--- config.mk ---
export PLATFORM = asap7
export DESIGN_NAME = bus_arbiter_2to1
export DESIGN_NICKNAME = d
export VERILOG_FILES = /design/src/rtl/cpu_arb_pkg.sv /design/src/rtl/bus_arbiter_2to1_mux.sv /design/src/rtl/bus_arbiter_2to1.sv
export SDC_FILE = /design/constraint.sdc
export NUM_CORES = 1
export LEC_CHECK = 0
export BUFFER_PORTS_ARGS = -buffer_cell BUFx2_ASAP7_75t_R
export CORE_MARGIN = 2
export CORE_UTILIZATION = 35
export CORNER = BC
export CTS_CLUSTER_SIZE = 30
export DETAILED_ROUTE_END_ITERATION = 8
export PLACE_DENSITY = 0.82
export SLEW_MARGIN = 15
export SYNTH_ARGS = -nofsm -noshare
export SYNTH_HDL_FRONTEND = slang
export SYNTH_SLANG_ARGS = --single-unit
--- constraint.sdc ---
# times in ps, capacitances in fF
create_clock -name clk -period 187 [get_ports clk]
set_clock_uncertainty 5 [all_clocks]
set_input_delay 0 -clock clk [delete_from_list [all_inputs] [get_ports clk]]
set_output_delay 0 -clock clk [all_outputs]
set_load 1 [all_outputs]
--- src/rtl/cpu_arb_pkg.sv ---
// Shared definitions for the two-requester bus arbiter: FSM state encodings and default widths.
package cpu_arb_pkg;

    typedef enum logic [1:0] {
        ST_IDLE   = 2'd0,
        ST_GRANT0 = 2'd1,
        ST_GRANT1 = 2'd2
    } arb_state_t;

    localparam int DEFAULT_DATA_WIDTH = 16;

endpackage

--- src/rtl/bus_arbiter_2to1_mux.sv ---
// Plain two-input data multiplexer used as the shared datapath of bus_arbiter_2to1.
module mux_2to1 #(
    parameter int DATA_WIDTH = cpu_arb_pkg::DEFAULT_DATA_WIDTH
) (
    input  logic [DATA_WIDTH-1:0] i_a,
    input  logic [DATA_WIDTH-1:0] i_b,
    input  logic                  i_sel,
    output logic [DATA_WIDTH-1:0] o_out
);

    assign o_out = i_sel ? i_b : i_a;

endmodule

--- src/rtl/bus_arbiter_2to1.sv ---
// Burst-oriented round-robin arbiter sharing one datapath between two valid/ready requesters.
// Optional per-grant beat limit (MAX_BURST) is enabled by defining ARB_BURST_LIMIT_EN.
module bus_arbiter_2to1
    import cpu_arb_pkg::*;
#(
    parameter int DATA_WIDTH = DEFAULT_DATA_WIDTH,
    parameter int MAX_BURST  = 8
) (
    input  logic                  clk,
    input  logic                  rst,
    input  logic                  req0,
    input  logic                  last0,
    input  logic [DATA_WIDTH-1:0] data0,
    output logic                  gnt0,
    input  logic                  req1,
    input  logic                  last1,
    input  logic [DATA_WIDTH-1:0] data1,
    output logic                  gnt1,
    output logic                  out_valid,
    output logic [DATA_WIDTH-1:0] out_data,
    output logic                  out_last,
    input  logic                  out_ready,
    output logic                  sel,
    output logic                  busy
);

    if (MAX_BURST < 1) begin : g_bad_max_burst
        $error("MAX_BURST must be at least 1");
    end

    arb_state_t r_state;
    arb_state_t w_state_nxt;
    logic       r_sel;
    logic       r_last_grant;
    logic       w_out_valid;
    logic       w_gnt0;
    logic       w_gnt1;
    logic       w_xfer;
    logic       w_limit;
    logic       w_new_grant;

`ifdef ARB_BURST_LIMIT_EN
    localparam int CNT_W = $clog2(MAX_BURST + 1);
    logic [CNT_W-1:0] r_beat_cnt;

    // The xfer that brings the count up to MAX_BURST closes the grant.
    assign w_limit = (r_beat_cnt == CNT_W'(MAX_BURST - 1));

    always_ff @(posedge clk) begin
        if (rst) begin
            r_beat_cnt <= '0;
        end else if (w_new_grant) begin
            r_beat_cnt <= '0;
        end else if (w_xfer) begin
            r_beat_cnt <= r_beat_cnt + 1'b1;
        end
    end
`else
    assign w_limit = 1'b0;
`endif

    always_comb begin
        w_state_nxt = r_state;
        w_out_valid = 1'b0;
        w_gnt0      = 1'b0;
        w_gnt1      = 1'b0;
        case (r_state)
            ST_IDLE: begin
                if (req0 && req1) begin
                    w_state_nxt = r_last_grant ? ST_GRANT0 : ST_GRANT1;
                end else if (req0) begin
                    w_state_nxt = ST_GRANT0;
                end else if (req1) begin
                    w_state_nxt = ST_GRANT1;
                end
            end
            ST_GRANT0: begin
                w_out_valid = req0;
                w_gnt0      = req0 & out_ready;
                if (w_gnt0 && (last0 || w_limit)) begin
                    w_state_nxt = req1 ? ST_GRANT1 : ST_IDLE;
                end
            end
            ST_GRANT1: begin
                w_out_valid = req1;
                w_gnt1      = req1 & out_ready;
                if (w_gnt1 && (last1 || w_limit)) begin
                    w_state_nxt = req0 ? ST_GRANT0 : ST_IDLE;
                end
            end
            default: w_state_nxt = ST_IDLE;
        endcase
    end

    assign w_xfer      = w_out_valid & out_ready;
    assign w_new_grant = (w_state_nxt != ST_IDLE) && (w_state_nxt != r_state);

    // sel and last_grant only move on entry into a grant; IDLE keeps the previous select.
    always_ff @(posedge clk) begin
        if (rst) begin
            r_state      <= ST_IDLE;
            r_sel        <= 1'b0;
            r_last_grant <= 1'b1;
        end else begin
            r_state <= w_state_nxt;
            if (w_new_grant) begin
                r_sel        <= (w_state_nxt == ST_GRANT1);
                r_last_grant <= (w_state_nxt == ST_GRANT1);
            end
        end
    end

    mux_2to1 #(
        .DATA_WIDTH(DATA_WIDTH)
    ) u_mux (
        .i_a  (data0),
        .i_b  (data1),
        .i_sel(r_sel),
        .o_out(out_data)
    );

    assign out_last  = r_sel ? last1 : last0;
    assign out_valid = w_out_valid;
    assign gnt0      = w_gnt0;
    assign gnt1      = w_gnt1;
    assign sel       = r_sel;
    assign busy      = (r_state != ST_IDLE);

endmodule

==> results of run 1 <==
-- worst max-delay path, cell delays in order (launching register included) --
cell	delay, ps
DFFHQNx1	52
NAND2x2	21
AOI211x1	17
OR3x1	27
AOI21x1	9
BUFx2	14
-- synthesized netlist by cell type --
cell / instances / share of area, %
AND2x2: 18 / 21
AND3x1: 4 / 4.8
AND3x4: 1 / 2.8
AND4x1: 2 / 2.8
AND5x1: 1 / 1.6
AO21x1: 18 / 21
AO221x2: 1 / 2.2
AOI211x1: 1 / 2.4
AOI21x1: 4 / 6.3
BUFx2: 1 / 0.99
BUFx3: 2 / 2.4
BUFx6f: 1 / 2.0
DFFHQNx1: 4 / 16
INVx1: 5 / 3.0
NAND2x2: 1 / 2.0
NOR2x2: 1 / 2.0
OAI21x1: 1 / 1.6
OR2x2: 1 / 1.2
OR3x1: 3 / 3.6
-- logic make-up (layout without fill, tap and decap cells) --
kind of cell    after synthesis  in the layout  synth area share (%)
simple gates                 32             32                  42.0
buf+inv                       9             75                  8.32
flops                         4              4                  15.8
compound gates               25             25                  33.9
-- timing repair --
item / CTS / global route
hold endpoints to repair: 4 / 0
hold buffers: 5 / 0
endpoints found under the setup margin: 0 / 0
-- cell usage in the layout (no fill, tap or decap) --
master    netlist  final
AOI211x1        1      1
OAI21x1         1      1
AO21x1         18     18
AND2x2         18     18
AND3x1          4      4
NOR2x2          1      1
DFFHQNx1        4      4
BUFx2           1     68
AND4x1          2      2
BUFx3           2      2
OR3x1           3      3
INVx1           5      5
NAND2x2         1      1
OR2x2           1      1
AND5x1          1      1
AND3x4          1      1
AOI21x1         4      4
AO221x2         1      1
-- worst min path at each step --
stage / startpoint / to / slack, ps / depth (start not counted)
2_1_floorplan: rst / r_state[0] / -10 / 1
3_3_place_gp: rst / r_state[1] / 7 / 2
3_5_place_dp: rst / r_state[1] / 7 / 2
4_1_cts: req1 / r_state[1] / 6 / 4
5_1_grt: req1 / r_state[1] / 7 / 4
6_report: req0 / r_state[1] / 7 / 4
-- per-layer routing --
layer | wire length [microns] | vias to the layer above | global-route usage [%] | part of all wire (%)
M4 | 61 | 28 | 4.38 | 19
M5 | 24 | 0 | 2.52 | 7.4
M1 | - | 376 | - | -
M3 | 124 | 83 | 9.15 | 38
M7 | 0 | - | 0 | 0
M6 | 0 | 0 | 0 | 0
M2 | 115 | 442 | 10.4 | 35
-- power by group through the flow --
stage | clock, mW | sequential (mW) | combinational, mW
floorplan | 0 | 0.0435 | 0.0684
global placement | 0 | 0.0425 | 0.116
detailed placement | 0 | 0.0428 | 0.118
CTS | 0.0345 | 0.0422 | 0.121
global route | 0.0365 | 0.0423 | 0.125
finish | 0.0344 | 0.0423 | 0.119
-- sequential cells by signal (all words and copies together) (netlist names) --
| register | flops |
|---|---|
| sel | 1 |
| r_state | 2 |
| r_last_grant | 1 |
-- cell type report --
cell class,count,share of cell area (%)
Timing Repair Buffer,67,37.7
Inverter,5,1.68
Sequential cell,4,8.95
Multi-Input combinational cell,57,42.8
Clock buffer,3,1.68
Tap cell,32,7.16
==> impl_metrics.ini, run 1 <==
[outcome]
status = finished clean

[die]
initial_core_util_pct = 38.0
num_io_pins = 61
die_y_microns = 8.59
die_area_sq_um = 73.7
rows = 16
fp.dieW_microns = 8.59
core_area_sq_um = 19.4

[sta]
maxSlewHeadroom_pct = 73.9
worstMarginPinSlew_ps = 83.6
finalHoldViolations = 0
final.setup.worst_slack_ps = 31.8
holdWs_ps = 6.95
final.setup.tns_ps = 0
drv_slew = 0
setup_viol = 0
rsz0062_at_grt = false
fin_crit_sh_pct = 83.0
period_needed_ps = 155
fmax_ghz = 6.44

[placement]
gp_congestion = 0.498
port_buffers = 60
place_ws_ps = 40.4
dp_cells = 160
dp_hpwl_microns = 291
placed_area_sq_um = 12.5

[cells_and_area]
drive_gt1_share_pct = 68.4
post-route-util_pct = 67.3
area_delta_synth_final_pct = 77.0
nets = 177
diodes = 0
multi_input_area_sq_um = 5.58
fillers = 120
fin_area_sq_um = 13.0
register_area_sq_um = 1.17
final_cells = 168

[worst_setup_path]
cp.required_ps = 198
critPathLaunchType = flip-flop
reg2regPathDepth = 5
end_kind = flip-flop
cp-startpoint = r_state[1]
reg2reg_from = r_state[1]
critPathKind = reg2reg
regToRegSetupSlack_ps = 32
critPathArrivalTime_ps = 167
critPathCapture = sel
reg2reg_to = sel
worstPathMaxFanout = 6

[power]
pwr-share-comb_pct = 60.9
finalPower_mw = 0.196
p_sw_mw = 0.0666
switching_share_pct = 34.0
power_frac_seq_pct = 21.6
powerDensity_nw_per_um2 = 15000
intPower_mw = 0.129
peakVddDrop_mv = 4.14
p_leak_nw = 8.08
pwr-share-clk_pct = 17.5

[route]
wl_per_cell_microns = 1.94
final_antenna_net_count = 0
drt-vias-per-instance = 5.53
drt-initial-drc-count = 6
route.detailed.drc = 0
wirelength_microns = 326
vias = 929
dr.pass1.iters = 4

[global_routing]
grt_usage_pct = 5.35
grt-ovfl-total = 0
grt_pass1_vias = 926
grt_max_degree = 19
grt_pass1_wl_microns = 500

[synthesis]
yosysWarnings = 1
synth_cell_types = 19
postSynthAreaPerCell_sq_um = 0.105
syn_inst = 70
netlist_area_sq_um = 7.36
syn_nets = 109
synth-seq-cells = 4
seq_area_frac_synth_pct = 15.8

[hold_path]
hp-class = in2reg

[cts]
cts_tree = done
cts_resized = 0
clock_latency_ps = 26
cts_buffers = 3
post_cts.repair.setup_buffers = 0
clock_sinks = 4
htree_levels = 1
cts_root_buf = BUFx2
clockBufferDepth = 2
cts.clk_slew.worst_paths_ps = 7

[job]
drv_cap = 0
(Power assumes the default switching activity.)
==> inputs of run 2 (changes only) <==
--- a/config.mk
+++ b/config.mk
@@ -5,13 +5,14 @@
 export SDC_FILE = /design/constraint.sdc
 export NUM_CORES = 1
 export LEC_CHECK = 0
+export ABC_AREA = 1
 export BUFFER_PORTS_ARGS = -buffer_cell BUFx2_ASAP7_75t_R
 export CORE_MARGIN = 2
 export CORE_UTILIZATION = 35
 export CORNER = BC
 export CTS_CLUSTER_SIZE = 30
 export DETAILED_ROUTE_END_ITERATION = 8
-export PLACE_DENSITY = 0.82
+export PLACE_DENSITY = 0.8
 export SLEW_MARGIN = 15
 export SYNTH_ARGS = -nofsm -noshare
 export SYNTH_HDL_FRONTEND = slang
==> constraint.sdc (replaced) <==
# times in ps, capacitances in fF
create_clock -name clk -period 130 [get_ports clk]
set_clock_uncertainty 5 [all_clocks]
set_input_delay 0 -clock clk [delete_from_list [all_inputs] [get_ports clk]]
set_output_delay 0 -clock clk [all_outputs]
set_load 1 [all_outputs]
==> impl_metrics.ini, run 2 <==
[die]
die_area_sq_um = 81.1
num_io_pins = 61
initial_core_util_pct = 38.9
fp.dieW_microns = 9.00
rows = 17
die_y_microns = 9.00
core_area_sq_um = 22.6

[cts]
cts_buffers = 3
clockBufferDepth = 2
clock_sinks = 4
clock_latency_ps = 26
htree_levels = 1
cts_tree = done
cts_root_buf = BUFx2
cts.clk_slew.worst_paths_ps = 7

[route]
drt-vias-per-instance = 5.49
final_antenna_net_count = 0
dr.pass1.iters = 2
route.detailed.drc = 0
wirelength_microns = 389
vias = 1049
wl_per_cell_microns = 2.04
drt-initial-drc-count = 5

[cells_and_area]
largest-register = r_state
final_cells = 191
area_delta_synth_final_pct = 94.7
mostFrequentLayoutCell = BUFx2
drive_gt1_share_pct = 76.4
nets = 198
fillers = 134
diodes = 0
largest_reg_flops = 2
layout_common_cells = BUFx2 (47), BUFx3 (32), AND2x4 (18), AO21x1 (18)

[placement]
gp_congestion = 0.533
dp_cells = 174
dp_hpwl_microns = 292
port_buffers = 60

[sta]
drv_slew = 0
fin_crit_sh_pct = 114
worstMarginPinSlew_ps = 36.8
period_needed_ps = 148
maxSlewHeadroom_pct = 88.5
holdWs_ps = 2.34
final.setup.worst_slack_ps = -17.7
setup_viol = 25
rsz0062_at_grt = true
fmax_ghz = 6.77
finalHoldViolations = 0

[synthesis]
yosys-top-cells-area = AND2x2 (19%), AO21x1 (18%), DFFHQNx1 (13%)
netlist_area_sq_um = 8.76
synth_common_cells = AND2x2 (19), AO21x1 (18), AOI21x1 (5), NAND2x2 (5)
postSynthAreaPerCell_sq_um = 0.111
synth-seq-cells = 4
syn_nets = 118
synth.most_common_cell = AND2x2
yosysWarnings = 1
seq_area_frac_synth_pct = 13.3
synth_flop_cell = DFFHQNx1
synth_cell_types = 20
syn_inst = 79
async_flop_share_pct = 0
yosys.area.top_type = AND2x2
synth_top_area_share_pct = 19.0

[global_routing]
grt_usage_pct = 5.64
grt-ovfl-total = 0
grt_pass1_vias = 1093
grt_max_degree = 20
grt_pass1_wl_microns = 554

[hold_path]
hp-class = in2reg
min_from = last0
min_to = r_state[0]
hold_depth = 4

[worst_setup_path]
cp-startpoint = r_state[0]
regToRegSetupSlack_ps = -18
critPathArrivalTime_ps = 158
reg2regPathDepth = 7
worstPathMaxFanout = 3
reg2reg_from = r_state[0]
critPathLaunchType = flip-flop
critPathKind = reg2reg
cp.required_ps = 140
reg2reg_to = r_last_grant
end_kind = flip-flop

[power]
p_leak_nw = 13.1
powerDensity_nw_per_um2 = 24100
peakVddDrop_mv = 6.64

[outcome]
violations = negative setup slack
status = finished, violations left

[job]
drv_cap = 0
## run 2: worst max path at each step
stage	end	slack, ps
after CTS	out_valid	-22
final	r_last_grant	-18
after floorplan	r_last_grant	-9
after global routing	out_valid	-22
after global placement	r_last_grant	-10
after detailed placement	r_last_grant	-12
## run 2: layout make-up
type                    count  area, sq um  share of cell area, %
multi-input cells          62         7.64                   44.8
repair buffers             79         6.39                   37.4
flip-flops and latches      4         1.20                   7.01
well taps                  34        0.991                   5.81
inverters                   8        0.525                   3.08
clock buffers               3        0.219                   1.28
repair inverters            1        0.102                  0.598
## run 2: metrics by stage
step | setup WS (ps) | instance area, sq um | setup TNS (ps) | utilization [%] | total power [mW]
after floorplan | -8.78 | 8.79 | -16.8 | - | 0.211
after global placement | -9.99 | 14.2 | -19.9 | 62.9 | 0.292
after detailed placement | -11.6 | 14.2 | -25.5 | 62.9 | 0.295
after CTS | -21.6 | 16.6 | -310 | 73.5 | 0.399
after global routing | -22.3 | 17.1 | -425 | 75.6 | 0.427
final | -17.7 | 17.1 | -318 | 75.6 | 0.412
## run 2: repair_timing
item | CTS | global route
setup buffers | 4 | 2
hold buffers | 4 | 0
endpoints found under the setup margin | 22 | 26
gates cloned | 3 | 1
endpoints found under the hold margin | 4 | 0
gates resized for setup | 41 | 7
pin swaps | 16 | 7
## run 2: kinds of logic after synthesis
group                  Yosys count  synth area share, %
AO/OA/AOI/OAI                   25                 27.5
buffers and inverters           13                 11.5
flip-flops                       4                 13.3
AND/OR/NAND/NOR                 37                 47.8
## run 2: critical path, cell delays in order, from the launching register on
cell and delay (ps):
DFFHQNx2 47, BUFx4f 20, AND2x4 15, NAND2x2 8
NOR2x2 9, NOR2x2 12, AOI21x1 11, NAND2x2 8
## run 2: routing by layer
layer  GRT usage, %  up-vias  routed length, microns
M7                0        -                       0
M4             4.05       48                      47
M2             7.66      499                      99
M6                0        4                       0
M5             4.42        4                      58
M3             11.7       84                     183
M1                -      410                       -
## run 2: where the power goes
group          total (mW)  leakage [nW]  internal (mW)  switching (mW)
Sequential         0.0671         0.702         0.0588         0.00828
Combinational       0.295          12.2          0.171           0.125
Clock              0.0496         0.130         0.0303          0.0192
Total               0.412          13.1          0.260           0.152
==> inputs of run 3 (changes only) <==
==> constraint.sdc (replaced) <==
# times in ps, capacitances in fF
create_clock -name clk -period 120 [get_ports clk]
set_clock_uncertainty 5 [all_clocks]
set_input_delay 0 -clock clk [delete_from_list [all_inputs] [get_ports clk]]
set_output_delay 0 -clock clk [all_outputs]
set_load 1 [all_outputs]
==> impl_metrics.ini, run 3 (synthesis gave the netlist of run 2 again) <==
[outcome]
status = finished, violations left
violations = negative setup slack

[hold_path]
hold_depth = 4
min_from = req0
hp-class = in2reg
min_to = r_state[0]

[worst_setup_path]
worstPathMaxFanout = 4
critPathLaunchType = flip-flop
reg2regPathDepth = 7
regToRegSetupSlack_ps = -27
reg2reg_from = r_state[0]
end_kind = flip-flop
cp.required_ps = 130
reg2reg_to = r_last_grant
critPathArrivalTime_ps = 157
critPathKind = reg2reg

[global_routing]
grt_pass1_wl_microns = 533
grt-ovfl-total = 0
grt_pass1_vias = 1080
grt_max_degree = 20
grt_usage_pct = 5.46

[cells_and_area]
nets = 201
largest-register = r_state
diodes = 0
register_area_sq_um = 1.20
largest_reg_flops = 2
mostFrequentLayoutCell = BUFx2
fin_area_sq_um = 17.5
layout_common_cells = BUFx2 (46), BUFx3 (37), AND2x4 (18), AO21x1 (18)
area_delta_synth_final_pct = 99.7
multi_input_area_sq_um = 7.64
post-route-util_pct = 77.6
drive_gt1_share_pct = 77.0
fillers = 119

[sta]
period_needed_ps = 147
setup_viol = 26
holdWs_ps = 4.18
final.setup.tns_ps = -581
maxSlewHeadroom_pct = 88.7
worstMarginPinSlew_ps = 36.3
final.setup.worst_slack_ps = -26.7
finalHoldViolations = 0
fmax_ghz = 6.82
rsz0062_at_grt = true
fin_crit_sh_pct = 122
drv_slew = 0

[route]
wl_per_cell_microns = 1.92
wl_m2_microns = 99
wl_m4_microns = 50
drt-vias-per-instance = 5.27
wirelength_microns = 374
vias = 1028
final_antenna_net_count = 0
drt-initial-drc-count = 2
m3WireLength_microns = 167
dr.pass1.iters = 2
route.detailed.drc = 0

[power]
peakVddDrop_mv = 8.49
p_leak_nw = 13.5
powerDensity_nw_per_um2 = 26800
finalPower_mw = 0.469

[placement]
gp_congestion = 0.530
port_buffers = 60
dp_hpwl_microns = 291
placed_area_sq_um = 14.2

[die]
rows = 17
fp.dieW_microns = 9.00
core_area_sq_um = 22.6
die_area_sq_um = 81.1
initial_core_util_pct = 38.9
num_io_pins = 61
die_y_microns = 9.00

[cts]
cts_buffers = 3
cts.clk_slew.worst_paths_ps = 9
clockBufferDepth = 2
cts_tree = done
cts_root_buf = BUFx2
clock_sinks = 4
htree_levels = 1
clock_latency_ps = 26

[job]
drv_cap = 0
==> run 3: cell count changes in the layout (fill, tap and decap cells not counted) <==
| cell | before | now |
|---|---|---|
| BUFx6f | 1 | 3 |
| INVx5 | 1 | 0 |
| BUFx3 | 32 | 37 |
| BUFx4f | 2 | 0 |
| BUFx2 | 47 | 46 |
| INVx6 | 0 | 1 |
==> run 3: cell type report <==
class,instances,share of cell area [%]
Sequential cell,4,6.83
Timing Repair Buffer,82,38.5
Multi-Input combinational cell,62,43.7
Clock buffer,4,1.67
Timing Repair inverter,1,0.667
Inverter,8,3.00
Tap cell,34,5.67
==> run 3: power by group <==
part / leakage, nW / switching (mW) / internal, mW / total (mW)
Clock: 0.174 / 0.0231 / 0.0435 / 0.0666
Sequential: 0.702 / 0.00937 / 0.0636 / 0.0729
Combinational: 12.6 / 0.134 / 0.195 / 0.330
==> run 3: per-layer routing <==
metal	vias to the layer above	global-route usage [%]	share of wire, %
M1	417	-	-
M2	489	8.15	26
M3	72	10.7	45
M4	46	4.26	13
M5	2	3.95	15
M6	2	0	0
M7	-	0	0
==> run 3: timing repair <==
action	CTS	global route
gates cloned	3	1
hold buffers	4	0
pin swaps	14	5
endpoints found under the setup margin	26	26
gates resized for setup	41	12
setup buffers	7	2
endpoints found under the hold margin	4	0
==> run 3: worst max path at each step <==
stage,startpoint,endpoint,slack [ps],depth (start not counted)
global route,r_state[0],r_last_grant,-31,7
detailed placement,r_state[0],sel,-22,6
global placement,r_state[0],r_last_grant,-20,6
floorplan,r_state[0],r_last_grant,-19,6
finish,r_state[0],r_last_grant,-27,7
CTS,r_state[0],r_last_grant,-26,7
==> run 3: per-stage QoR <==
step / cells / setup WS [ps]
finish: 195 / -26.7
global route: 195 / -31.1
CTS: 192 / -26.3
detailed placement: 174 / -21.6
global placement: 174 / -19.9
floorplan: 79 / -18.8
==> run 3: critical path: stages, from the launching register on <==
cell and delay, ps:
DFFHQNx2 49, BUFx3 19, INVx2 8, AOI21x1 12, NOR2x2 12, NOR2x2 11
AOI21x1 11, NAND2x2 8
